==> src/rtl/fetch_unit.sv <==
// Instruction-fetch stage with IF/ID pipeline register and return-address handling.
// Define FETCH_RAS_EN for the RAS_DEPTH-entry circular return stack; otherwise a single return register is used.
module fetch_unit #(
    parameter int          PC_W      = 16,
    parameter int          RAS_DEPTH = 8,
    parameter logic [15:0] NOP_INSTR = 16'h0000
) (
    input  logic            clk,
    input  logic            reset,
    input  logic            stall,
    input  logic            kill,
    input  logic [1:0]      pc_src,
    input  logic            is_call,
    input  logic [PC_W-1:0] jump_target,
    input  logic [PC_W-1:0] branch_target,
    output logic [PC_W-1:0] imem_addr,
    input  logic [15:0]     imem_data,
    output logic [15:0]     id_instr,
    output logic [PC_W-1:0] id_pc,
    output logic            id_valid,
    output logic            ras_underflow,
    output logic            ras_overflow
);

    logic [PC_W-1:0] pc;
    logic [PC_W-1:0] pc_next;
    logic [PC_W-1:0] ret_addr;
    logic [PC_W-1:0] ret_top;
    logic            push;
    logic            pop;

    // A CALL sits in decode, so the return point is the word after id_pc.
    assign ret_addr  = id_pc + PC_W'(1);
    assign push      = !stall && (pc_src == 2'd1) && is_call;
    assign pop       = !stall && (pc_src == 2'd3);
    assign imem_addr = pc;

`ifdef FETCH_RAS_EN
    localparam int PTR_W = $clog2(RAS_DEPTH);

    logic [PC_W-1:0]  ras [RAS_DEPTH];
    logic [PTR_W-1:0] ptr;
    logic [PTR_W:0]   count;
    logic             empty;

    assign empty   = (count == '0);
    assign ret_top = empty ? '0 : ras[ptr - PTR_W'(1)];

    // NOTE: the stack array has no reset; count = 0 makes stale entries unreachable.
    always_ff @(posedge clk) begin
        if (push)
            ras[ptr] <= ret_addr;
    end

    // The pointer wraps, so a push at full depth lands on the oldest entry.
    always_ff @(posedge clk or posedge reset) begin
        if (reset) begin
            ptr           <= '0;
            count         <= '0;
            ras_underflow <= 1'b0;
            ras_overflow  <= 1'b0;
        end else if (!stall) begin
            ras_underflow <= pop && empty;
            if (push) begin
                ptr <= ptr + PTR_W'(1);
                if (count != (PTR_W+1)'(RAS_DEPTH))
                    count <= count + (PTR_W+1)'(1);
                else
                    ras_overflow <= 1'b1;
            end else if (pop && !empty) begin
                ptr   <= ptr - PTR_W'(1);
                count <= count - (PTR_W+1)'(1);
            end
        end
    end
`else
    logic [PC_W-1:0] ret_reg;

    always_ff @(posedge clk or posedge reset) begin
        if (reset)
            ret_reg <= '0;
        else if (push)
            ret_reg <= ret_addr;
    end

    assign ret_top       = ret_reg;
    assign ras_underflow = 1'b0;
    assign ras_overflow  = 1'b0;
`endif

    // NOTE: every path assigns pc_next, so no latch is inferred.
    always_comb begin
        pc_next = pc + PC_W'(1);
        unique case (pc_src)
            2'd0: pc_next = pc + PC_W'(1);
            2'd1: pc_next = jump_target;
            2'd2: pc_next = branch_target;
            2'd3: pc_next = ret_top;
        endcase
    end

    // NOTE: sequential state uses non-blocking assignments so all registers update together.
    always_ff @(posedge clk or posedge reset) begin
        if (reset) begin
            pc       <= '0;
            id_instr <= NOP_INSTR;
            id_pc    <= '0;
            id_valid <= 1'b0;
        end else if (!stall) begin
            pc    <= pc_next;
            id_pc <= pc;
            if (kill) begin
                id_instr <= NOP_INSTR;
                id_valid <= 1'b0;
            end else begin
                id_instr <= imem_data;
                id_valid <= 1'b1;
            end
        end
    end

endmodule

==> config.mk <==
export PLATFORM = asap7
export DESIGN_NAME = fetch_unit
export DESIGN_NICKNAME = d
export VERILOG_FILES = /design/src/rtl/fetch_unit.sv
export SDC_FILE = /design/constraint.sdc
export NUM_CORES = 1
export LEC_CHECK = 0
export ABC_AREA = 1
export BUFFER_PORTS_ARGS = -buffer_cell BUFx2_ASAP7_75t_R
export CORE_ASPECT_RATIO = 0.8
export CORE_MARGIN = 1
export CORE_UTILIZATION = 45
export CORNER = BC
export DETAILED_ROUTE_END_ITERATION = 6
export GPL_TIMING_DRIVEN = 0
export HOLD_SLACK_MARGIN = 8.0
export PLACE_DENSITY = 0.7
export RECOVER_POWER = 100
export SYNTH_ARGS = -nofsm -noshare
export SYNTH_HDL_FRONTEND = slang
export SYNTH_SLANG_ARGS = --single-unit
==> constraint.sdc <==
# times in ps, capacitances in fF
create_clock -name clk -period 205 [get_ports clk]
set_input_delay 41 -clock clk [delete_from_list [all_inputs] [get_ports clk]]
set_output_delay 41 -clock clk [all_outputs]
set_load 5 [all_outputs]
Word level (Yosys, flattened, before mapping)
Cells that the tools add are included.
{"block": "classes", "add_sub_neg": 2, "multipliers": 0, "div_mod_pow": 0, "magnitude_cmp": 0, "n_eq_ne": 3, "shifts": 0, "muxes": 3, "bitwise_logic": 0, "reduce_logical": 4}
{"operator": "$pmux 16 s4", "count": 1}
{"operator": "$add 16x1->16 const B", "count": 2}
{"operator": "$mux 16", "count": 1}
{"operator": "$eq 2x2->1 const B", "count": 2}
{"operator": "$eq 2x1->1 const B", "count": 1}
{"operator": "$logic_and 1x1->1", "count": 2}
{"operator": "$logic_not 2->1", "count": 1}
{"operator": "$logic_not 1->1", "count": 1}
{"operator": "$mux 1", "count": 1}
{"block": "totals", "ff_bits": 65, "latch_bits": 0, "ram_bits": 0, "mem_bits_ro": 0, "in_bits": 55, "elab_cells": 17, "n_memories": 0}

Longest topological paths before layout
Gate-level depths: netlist (run 1).
{"block": "depth", "depth_word": 3, "ltp_mapped": 8}

Worst setup path after synthesis (run 1)
No wires, ideal clock.
{"block": "synth_timing", "kind": "register to register", "start": "register pc[1] (netlist: imem_addr[1])", "end": "register pc[11] (netlist: imem_addr[11])", "setup_ps": 15.1, "t_arrival_ps": 160.5, "t_required_ps": 189.9, "slack_ps": 29.4, "path_stages_with_launch": 8, "period_less_slack_ps": 175.6, "cell_sequence": "DFFASRHQNx1 > NOR2x2 > NAND2x2 > NOR2x2 > NAND2x2 > OA21x2 > NAND2x1 > AOI21x1"}
{"block": "synth_via", "elab_chain_cells": 2}
{"element": "start: declaration", "line": "25", "source": "logic [PC_W-1:0] pc;"}
{"element": "start signal: assignment", "line": "110", "source": "pc <= pc_next;"}
{"element": "$add 16x1->16", "line": "95", "source": "2'd0: pc_next = pc + PC_W'(1);"}
{"element": "$pmux 16 s4", "line": "94", "source": "unique case (pc_src)"}
Every way passes these cells.
A chain may end at the register's enable or synchronous reset.

Worst setup path after layout (run 1)
{"block": "layout_timing", "start": "register pc[5] (netlist: imem_addr[5])", "end": "output imem_addr[5]"}
{"element": "end: declaration", "line": "16", "source": "output logic [PC_W-1:0] imem_addr,"}
No word-level cell between the ends.

==> results of run 1 <==
==> critical path, delay by kind of cell (launching register included) <==
kind / cells / cell delay [ps]
flops: 1 / 61
buf+inv: 2 / 47
==> final timing paths <==
path	from	endpoint	slack (ps)	cells after the start
max in group asynchronous	reset	id_pc[1]$_DFFE_PP0N_	61	3
min reg2reg	ret_reg[9]$_DFFE_PP0P_	ret_reg[9]$_DFFE_PP0P_	40	1
min in group asynchronous	reset	imem_addr[14]$_DFFE_PP0N_	30	2
max reg2reg	imem_addr[1]$_DFFE_PP0N_	imem_addr[11]$_DFFE_PP0N_	13	7
max	imem_addr[5]$_DFFE_PP0N_	imem_addr[5]	9	2
min	jump_target[2]	imem_addr[2]$_DFFE_PP0N_	9	3
==> routing by layer <==
layer,vias up,global-route usage [%]
M7,-,0
M6,0,0
M5,0,5.17
M4,102,2.72
M3,263,16.5
M2,2384,21.9
M1,1666,-
==> cell usage in the layout, fill, tap and decap left out <==
master	n
INVx1	78
NOR2x1	46
AND2x2	19
NAND3x1	7
TIELOx1	2
OA21x2	6
AOI22x1	4
NOR2x2	3
TIEHIx1	65
BUFx4	9
XNOR2x2	1
AO22x1	22
NAND2x1	26
OAI22x1	5
INVx3	1
BUFx12	3
AOI211x1	1
AOI21x1	15
XOR2x2	1
NAND2x2	1
AO221x1	1
BUFx4f	1
NOR3x2	1
OAI21x1	8
BUFx2	139
DFFASRHQNx1	65
OR4x1	3
AOI221x1	12
AND3x1	6
AO21x1	56
NAND3x2	1
BUFx3	3
==> cell usage after synthesis, types with 2 or more instances <==
master,instances
AOI21x1,15
NOR2x2,4
INVx1,75
NOR2x1,45
NAND2x1,25
AOI221x1,12
NAND2x2,2
AO22x1,22
INVx2,3
BUFx3,6
AND3x1,6
AOI22x1,4
AO21x1,56
NAND3x1,7
AND2x2,19
BUFx2,13
DFFASRHQNx1,65
OAI21x1,8
OA21x2,6
OR4x1,3
OAI22x1,5
==> power groups by stage <==
stage | combinational (W) | clock, W | sequential, W
CTS | 0.000493 | 0.000390 | 0.000546
global placement | 0.000479 | 0 | 0.000557
global route | 0.000511 | 0.000404 | 0.000549
finish | 0.000488 | 0.000386 | 0.000545
floorplan | 0.000373 | 0 | 0.000549
detailed placement | 0.000485 | 0 | 0.000556
==> logic make-up (layout without fill, tap and decap cells) <==
group | after synthesis | after routing
flip-flops | 65 | 65
XOR/XNOR | 2 | 2
buffers and inverters | 99 | 234
AO/OA/AOI/OAI | 130 | 130
other | 2 | 67
AND/OR/NAND/NOR | 113 | 113
==> layout make-up <==
class                   instances  share of cell area [%]
flip-flops and latches         65                    34.3
plain buffers                  21                    2.25
inverters                      78                    4.75
clock buffers                  14                    2.46
tie cells                      67                    4.08
multi-input cells             245                    37.0
repair buffers                120                    12.2
clock inverters                 1                   0.101
well taps                      72                    2.92
==> through the flow <==
| stage | power, W | cells |
|---|---|---|
| 2_1_floorplan | 0.000922 | 476 |
| 3_3_place_gp | 0.00104 | 649 |
| 3_5_place_dp | 0.00104 | 650 |
| 4_1_cts | 0.00143 | 681 |
| 5_1_grt | 0.00146 | 683 |
| 6_report | 0.00142 | 683 |
==> metrics.md, run 1 <==
| Metric | Value |
|---|---|
| Switching power | `0.000528 W` |
| Area share of fa/ha/maj cells after synthesis | `0%` |
| Gr ovfl total | `0` |
| WL/cell | `1.93 um` |
| FP Rows | `36` |
| Clock transition at path regs | `15 ps` |
| CP required | `164 ps` |
| CTS tree | `built` |
| Fin Setup TNS | `0 ps` |
| Postcts setup bufs | `0` |
| Die area | `175 um2` |
| #FFs+latches synth | `65` |
| Number of remaining DRC errors | `0` |
| # hold bufs at CTS | `16` |
| Cells along the critical path | `INVx1 > BUFx2` |
| Vias per Instance | `6.46` |
| Die W | `14.5 um` |
| Main synth FF type | `DFFASRHQNx1` |
| Nets | `662` |
| Fmax achieved | `5.11 GHz` |
| Internal Power | `0.000890 W` |
| Crit path largest cell delay | `61 ps` |
| Critical path arrival | `155 ps` |
| Fill cell count | `699` |
| Fin Clk Skew | `3.05 ps` |
| Cell Area, Synth | `56.6 um2` |
| Max cap viols | `0` |
| Share of cells above drive strength 1 | `30.9%` |
| Synth top area share | `43.5%` |
| Ports | `106` |
| CP max-delay cell | `DFFASRHQNx1` |
| RSZ-0062 raised after global routing | `no` |
| Vias in the first global route | `4226` |
| GPL Wtd Cong | `0.601` |
| Core ar. | `121 um2` |
| Final setup vio count | `0` |
| Clock buffer depth | `2` |
| Post-cts resize count | `0` |
| Compound-Gate Fraction of Synth Area | `26.8%` |
| Clock root buffer | `BUFx4` |
| Worst Setup Slack post-DPL | `19.7 ps` |
| Worst setup EP type | `output port` |
| Clock sink total | `65` |
| Gr usage total | `9.33%` |
| WL M4 | `116 um` |
| Hold Crit Class | `input port to register` |
| Lkg Pwr | `30.9 nW` |
| Startpoint types | `register` |
| First-pass iteration count of the detailed router | `3` |
| WL final | `1.32 mm` |
| Antenna Cells | `0` |
| Max FO, Critical Path | `5` |
| Fin crit period | `196 ps` |
| Cell area after layout | `71.9 um2` |
| WL M2 | `512 um` |
| Clock group share of total power | `27.2%` |
| Max Used Layer | `M5` |
| Switching share of total power | `37.2%` |
| Synth warn | `1` |
| Largest family of logic cells by synthesized area | `compound AO/OA/AOI/OAI gates` |
| Hold Vio Cnt, Final | `0` |
| Power Density | `19700 mW/mm2` |
| Status | `complete, no violations` |
| Final core utilization | `59.3%` |
| Clk Latency, worst-skew pair | `46 ps` |
| WS Path Type | `register to output port` |
| Initial Util | `46.7%` |
| M3 wire len | `575 um` |
| Tcrit/Tclk final | `95.5%` |
| Die Y | `12.0 um` |
| Synth Instances | `411` |
| TritonCTS Buffers | `9` |
| CTS HTree Levels | `3` |
| 1st-iter DRT viols | `88` |
| Area growth syn-to-layout | `26.9%` |
| Fin. max-slew vios | `0` |
| First-pass GRT wire length | `2.07 mm` |
| IO Port Bufs | `101` |
| Largest net degree at the start of global routing | `43` |
| Seq pwr share | `38.4%` |
| Setup ws final | `9.31 ps` |
| Mapped Avg Cell Area | `0.138 um2` |
| Largest area contributor in the netlist | `DFFASRHQNx1` |
| Antenna-violating nets left | `0` |
| XOR/XNOR Fraction of Synth Area | `0.567%` |
| Async S/R FF share, synth | `100%` |
| Dpl cell area | `69.2 um2` |
| Synth top area cells | `DFFASRHQNx1, AO21x1, NOR2x1, INVx1, AO22x1` |
| Simple-gate portion of the synthesized area | `19.8%` |
| Post-DP HPWL | `1.05 mm` |
| Register area | `24.6 um2` |
| Seq/Total Area, Yosys | `43.5%` |
| DR vias | `4415` |
| Max-Slew Margin vs Limit | `51.8%` |
| Worst-margin pin slew | `154 ps` |
| Hold Slack | `9.26 ps` |
| Yosys cell types | `31` |
| Combinational Power Share | `34.4%` |
| Max VDD drop | `4.27 mV` |
| Footprint of the multi-input gates | `26.6 um2` |
No activity file was read; power rests on OpenSTA's default activity.
==> inputs of run 2 (changes only) <==
--- a/config.mk
+++ b/config.mk
@@ -16,6 +16,7 @@
 export HOLD_SLACK_MARGIN = 8.0
 export PLACE_DENSITY = 0.7
 export RECOVER_POWER = 100
+export REMOVE_ABC_BUFFERS = 1
 export SYNTH_ARGS = -nofsm -noshare
 export SYNTH_HDL_FRONTEND = slang
 export SYNTH_SLANG_ARGS = --single-unit
==> run 2 against run 1 <==
Core utilization is 0.46 points lower. Power is 3.0% lower. Sequential cell count unchanged. Design area decreased by 0.77%. Final cell count fell by 0.59%. Hold slack gained 1.1 ps. Maximum frequency is 2.4% lower. Clock power down 11%. Clock skew rose by 0.47 ps. Sequential power about the same. Register-to-register slack got worse by 2 ps. Critical endpoint is now ret_reg[3]$_DFFE_PP0P_. Largest cell class unchanged.
==> metrics.md, run 2 (synthesized netlist as in run 1, its figures left out) <==
| Metric | Value |
|---|---|
| Status | `complete, no violations` |
| Hold Crit Class | `input port to register` |
| Clk Latency, worst-skew pair | `47 ps` |
| WL M4 | `135 um` |
| Antenna Cells | `0` |
| Max FO, Critical Path | `82` |
| Hold Vio Cnt, Final | `0` |
| First-pass GRT wire length | `2.05 mm` |
| CP max-delay cell | `OR4x2` |
| Seq pwr share | `39.9%` |
| Share of cells above drive strength 1 | `31.0%` |
| Crit path largest cell delay | `56 ps` |
| Most frequent cells in the layout | `BUFx2, INVx1, DFFASRHQNx1, TIEHIx1, AO21x1` |
| Max cap viols | `0` |
| Commonest non-fill, non-tap cell in the layout | `BUFx2` |
| Cells along the critical path | `BUFx4 > OR4x2 > INVx2 > AND3x1 > AO21x1` |
| Ports | `106` |
| Fill cell count | `704` |
| Max-Slew Margin vs Limit | `32.5%` |
| Fin crit period | `200 ps` |
| Combinational Power Share | `35.0%` |
| DR vias | `4365` |
| Gr ovfl total | `0` |
| Switching power | `0.000548 W` |
| Number of remaining DRC errors | `0` |
| Post-DP HPWL | `906 um` |
| Initial Util | `46.7%` |
| Fmax achieved | `4.99 GHz` |
| TritonCTS Buffers | `9` |
| CP required | `237 ps` |
| Final setup vio count | `0` |
| CTS tree | `built` |
| Area growth syn-to-layout | `26.0%` |
| WL M2 | `505 um` |
| RSZ-0062 raised after global routing | `no` |
| WL/cell | `1.86 um` |
| Switching share of total power | `39.9%` |
| Core ar. | `121 um2` |
| Die W | `14.5 um` |
| WL final | `1.26 mm` |
| Clock sink total | `65` |
| Critical path arrival | `233 ps` |
| Cell Count, Final, Fillers Out | `679` |
| Worst-margin pin slew | `216 ps` |
| Clock transition at path regs | `16 ps` |
| Fin Clk Skew | `3.52 ps` |
| Die area | `175 um2` |
| Lkg Pwr | `30.5 nW` |
| Setup ws final | `4.57 ps` |
| IO Port Bufs | `103` |
| Nets | `657` |
| Cells after DPL | `631` |
| Worst Setup Slack post-DPL | `-176 ps` |
| First-pass iteration count of the detailed router | `3` |
| Fin Setup TNS | `0 ps` |
| Antenna-violating nets left | `0` |
| Vias in the first global route | `4241` |
| Power Density | `19300 mW/mm2` |
| Startpoint types | `input port` |
| FP Rows | `36` |
| GPL Wtd Cong | `0.548` |
| Internal Power | `0.000827 W` |
| Gr usage total | `9.12%` |
| Worst setup EP type | `register` |
| Largest net degree at the start of global routing | `83` |
| Clock group share of total power | `25.1%` |
| Max VDD drop | `5.30 mV` |
| Die Y | `12.0 um` |
| CTS HTree Levels | `3` |
| Clock buffer depth | `2` |
| Clock root buffer | `BUFx4` |
| Fin. max-slew vios | `0` |
| 1st-iter DRT viols | `89` |
| Tcrit/Tclk final | `97.8%` |
| M3 wire len | `551 um` |
| Vias per Instance | `6.43` |
| WS Path Type | `input port to register` |
==> run 2: power by group through the flow <==
stage	Sequential [W]	Clock, W	Combinational, W
2_1_floorplan	0.000551	0	0.000351
3_3_place_gp	0.000559	0	0.000466
3_5_place_dp	0.000559	0	0.000472
4_1_cts	0.000548	0.000351	0.000483
5_1_grt	0.000553	0.000366	0.000504
6_report	0.000548	0.000345	0.000482
==> run 2: layout make-up <==
cell class | instances | area (um2) | share of cell area, %
Clock inverter | 6 | 0.496 | 0.695
Inverter | 78 | 3.44 | 4.83
Sequential cell | 65 | 24.6 | 34.6
Multi-Input combinational cell | 246 | 26.7 | 37.4
Clock buffer | 10 | 1.15 | 1.62
Tap cell | 72 | 2.10 | 2.94
Timing Repair Buffer | 135 | 9.87 | 13.8
Tie cell | 67 | 2.93 | 4.11
==> run 2: repair_timing <==
item / in CTS / in global routing
resized for setup: 4 / 0
setup buffers: 1 / 0
hold buffers: 25 / 5
setup endpoints to repair: 32 / 0
endpoints found under the hold margin: 25 / 5
==> run 2: metal layers <==
metal / global-route usage (%) / part of all wire (%) / up-vias
M7: 0 / 0 / -
M6: 0 / 0 / 0
M5: 3.70 / 5.6 / 0
M4: 3.42 / 11 / 73
M3: 16.2 / 44 / 270
M2: 21.8 / 40 / 2361
M1: - / - / 1661
==> run 2: final timing paths <==
path                                   startpoint                         to  slack, ps  cells after the start
max                                         stall     ret_reg[3]$_DFFE_PP0P_          5                      5
min                             branch_target[13]  imem_addr[13]$_DFFE_PP0N_         10                      3
max reg2reg                  id_pc[0]$_DFFE_PP0N_    ret_reg[11]$_DFFE_PP0P_         10                      5
min reg2reg                ret_reg[6]$_DFFE_PP0P_     ret_reg[6]$_DFFE_PP0P_         39                      1
max in group asynchronous                   reset     ret_reg[6]$_DFFE_PP0P_         42                      3
min in group asynchronous                   reset    id_instr[4]$_DFFE_PP0N_         42                      2
==> run 2: critical path: cells and delay by family <==
| kind | cells | cell delay (ps) |
|---|---|---|
| simple gates | 2 | 81 |
| buf+inv | 2 | 69 |
| compound gates | 1 | 12 |
==> run 2: per-stage QoR <==
step / hold WS, ps / utilization, % / area [um2] / total power, W
5_1_grt: 8.54 / 58.8 / 71.3 / 0.00142
6_report: 10.4 / 58.8 / 71.3 / 0.00138
2_1_floorplan: 37.1 / - / 57.7 / 0.000902
4_1_cts: 8.11 / 58.9 / 71.4 / 0.00138
3_3_place_gp: 38.9 / 55.5 / 67.3 / 0.00103
3_5_place_dp: 39.1 / 55.8 / 67.7 / 0.00103
==> inputs of run 3 (changes only) <==
--- a/config.mk
+++ b/config.mk
@@ -7,14 +7,16 @@
 export LEC_CHECK = 0
 export ABC_AREA = 1
 export BUFFER_PORTS_ARGS = -buffer_cell BUFx2_ASAP7_75t_R
+export CELL_PAD_IN_SITES_DETAIL_PLACEMENT = 1
+export CELL_PAD_IN_SITES_GLOBAL_PLACEMENT = 2
 export CORE_ASPECT_RATIO = 0.8
 export CORE_MARGIN = 1
-export CORE_UTILIZATION = 45
+export CORE_UTILIZATION = 35
 export CORNER = BC
 export DETAILED_ROUTE_END_ITERATION = 6
 export GPL_TIMING_DRIVEN = 0
 export HOLD_SLACK_MARGIN = 8.0
-export PLACE_DENSITY = 0.7
+export PLACE_DENSITY = 0.81
 export RECOVER_POWER = 100
 export REMOVE_ABC_BUFFERS = 1
 export SYNTH_ARGS = -nofsm -noshare
==> run 3 against run 2 <==
Die area is 24% higher. Non-clock buffer count is 2 higher. Hold slack lost 0.54 ps. Maximum frequency up 1.9%. Core utilization fell by 13 points. Design area grew 0.53%. Setup slack better by 3.7 ps. Via count decreased by 0.21%. Clock skew decreased by 0.57 ps. Largest power group unchanged. Highest routed layer unchanged. Sequential share of layout area shrank 0.18 points. Clock power down 8.4%.
==> metrics.md, run 3 (synthesized netlist as in run 1, its figures left out) <==
| Metric | Value |
|---|---|
| Status | `complete, no violations` |
| Clock sink total | `65` |
| Register-to-register setup slack | `10 ps` |
| Max VDD drop | `4.64 mV` |
| Commonest non-fill, non-tap cell in the layout | `BUFx2` |
| Cells along the critical path | `BUFx4 > OR4x2 > INVx2 > AND3x1 > AO21x1` |
| Clock buffer depth | `2` |
| Hold path start | `jump_target[14]` |
| Hold Vio Cnt, Final | `0` |
| Antenna Cells | `0` |
| Worst setup EP type | `register` |
| CTS tree | `built` |
| Hold endpoint | `imem_addr[14]$_DFFE_PP0N_` |
| GPL Wtd Cong | `0.539` |
| Crit path largest cell delay | `56 ps` |
| Vias in the first global route | `4289` |
| Register-to-Register Path Depth | `8` |
| FP Rows | `41` |
| Setup ws final | `8.28 ps` |
| Gr usage total | `8.17%` |
| WL/cell | `2.04 um` |
| Startpoint types | `input port` |
| Dpl cell area | `67.9 um2` |
| IO Port Bufs | `103` |
| Number of remaining DRC errors | `0` |
| Final core utilization | `45.8%` |
| Tcrit/Tclk final | `96.0%` |
| Max cap viols | `0` |
| Cell Count, Final, Fillers Out | `691` |
| Reg-to-Reg Start | `imem_addr[1]$_DFFE_PP0N_` |
| Share of cells above drive strength 1 | `31.2%` |
| Antenna-violating nets left | `0` |
| Max-Slew Margin vs Limit | `37.7%` |
| Worst Setup Slack post-DPL | `-185 ps` |
| Post-DP HPWL | `992 um` |
| Area growth syn-to-layout | `26.6%` |
| Clk Latency, worst-skew pair | `48 ps` |
| Fin Setup TNS | `0 ps` |
| CP required | `238 ps` |
| Clock transition at path regs | `18 ps` |
| Nets | `659` |
| Lkg Pwr | `30.4 nW` |
| CTS HTree Levels | `3` |
| Initial Util | `36.1%` |
| Worst-margin pin slew | `199 ps` |
| Vias per Instance | `6.30` |
| Cells after DPL | `641` |
| Crit path buffers/inverters | `2` |
| Die Y | `13.4 um` |
| Final setup vio count | `0` |
| Max FO, Critical Path | `82` |
| DR vias | `4356` |
| Clock root buffer | `BUFx4` |
| Die W | `16.2 um` |
| Fin Clk Skew | `2.95 ps` |
| Gr ovfl total | `0` |
| Hold Path Stages | `3` |
| Die area | `217 um2` |
| Ports | `106` |
| Cell area after layout | `71.7 um2` |
| WS Path Type | `input port to register` |
| First-pass GRT wire length | `2.22 mm` |
| Core ar. | `157 um2` |
| Fin. max-slew vios | `0` |
| Largest net degree at the start of global routing | `83` |
| Critical path arrival | `230 ps` |
| RSZ-0062 raised after global routing | `no` |
| Fin crit period | `197 ps` |
| TritonCTS Buffers | `9` |
| Family with the most delay on the worst path | `simple AND/OR/NAND/NOR gates` |
| First-pass iteration count of the detailed router | `2` |
| Most frequent cells in the layout | `BUFx2, INVx1, DFFASRHQNx1, TIEHIx1, AO21x1` |
| Power Density | `18800 mW/mm2` |
| Hold Crit Class | `input port to register` |
| CP max-delay cell | `OR4x2` |
| WL final | `1.41 mm` |
| Fmax achieved | `5.08 GHz` |
| 1st-iter DRT viols | `89` |
| Reg2Reg Capture Point | `imem_addr[12]$_DFFE_PP0N_` |
==> run 3: final cells by class <==
| class | count | area [um2] |
|---|---|---|
| Tie cell | 67 | 2.93 |
| Fill cell | 1094 | 84.9 |
| Tap cell | 82 | 2.39 |
| Clock buffer | 9 | 0.919 |
| Clock inverter | 7 | 0.554 |
| Timing Repair Buffer | 137 | 10.0 |
| Sequential cell | 65 | 24.6 |
| Multi-Input combinational cell | 246 | 26.8 |
| Inverter | 78 | 3.43 |
==> run 3: worst max path at each step <==
stage	start	to	slack, ps	depth (start not counted)
detailed placement	stall	ret_reg[3]$_DFFE_PP0P_	-185	5
floorplan	pc_src[0]	ret_reg[3]$_DFFE_PP0P_	-23	5
global placement	stall	ret_reg[3]$_DFFE_PP0P_	-184	5
CTS	imem_addr[5]$_DFFE_PP0N_	imem_addr[5]	3	2
global route	imem_addr[1]$_DFFE_PP0N_	imem_addr[12]$_DFFE_PP0N_	1	8
finish	stall	ret_reg[3]$_DFFE_PP0P_	8	5
==> run 3: through the flow <==
| stage | hold slack, ps | power (W) |
|---|---|---|
| after CTS | 8.13 | 0.00136 |
| after floorplan | 37.1 | 0.000902 |
| after global routing | 8.11 | 0.00140 |
| final | 9.82 | 0.00135 |
| after global placement | 39.2 | 0.00103 |
| after detailed placement | 39.4 | 0.00104 |
==> run 3: layer usage <==
metal  up-vias  track usage [%]  routed length, um
M2        2434             18.4                580
M3         201             16.0                671
M6           0                0                  0
M7           -                0                  0
M1        1664                -                  -
M5           0             2.70                 55
M4          57             3.04                101
==> run 3: timing repair <==
item | 4_1_cts | 5_1_grt
hold buffers | 31 | 0
pin swaps | 1 | 0
gates resized for setup | 4 | 0
setup buffers | 1 | 1
hold endpoints to repair | 28 | 0
endpoints found under the setup margin | 33 | 1
gates cloned | 1 | 0
==> run 3: where the power goes <==
part	switching [W]	internal, W	total, W
Clock	0.000192	0.000124	0.000316
Combinational	0.000293	0.000195	0.000488
Sequential	0.0000671	0.000480	0.000547
Total	0.000552	0.000799	0.00135
==> run 3: tightest hold or removal path, delay by kind of cell <==
kind / cells / cell delay (ps)
AOI/OAI and AO/OA: 2 / 19
buffers and inverters: 1 / 11
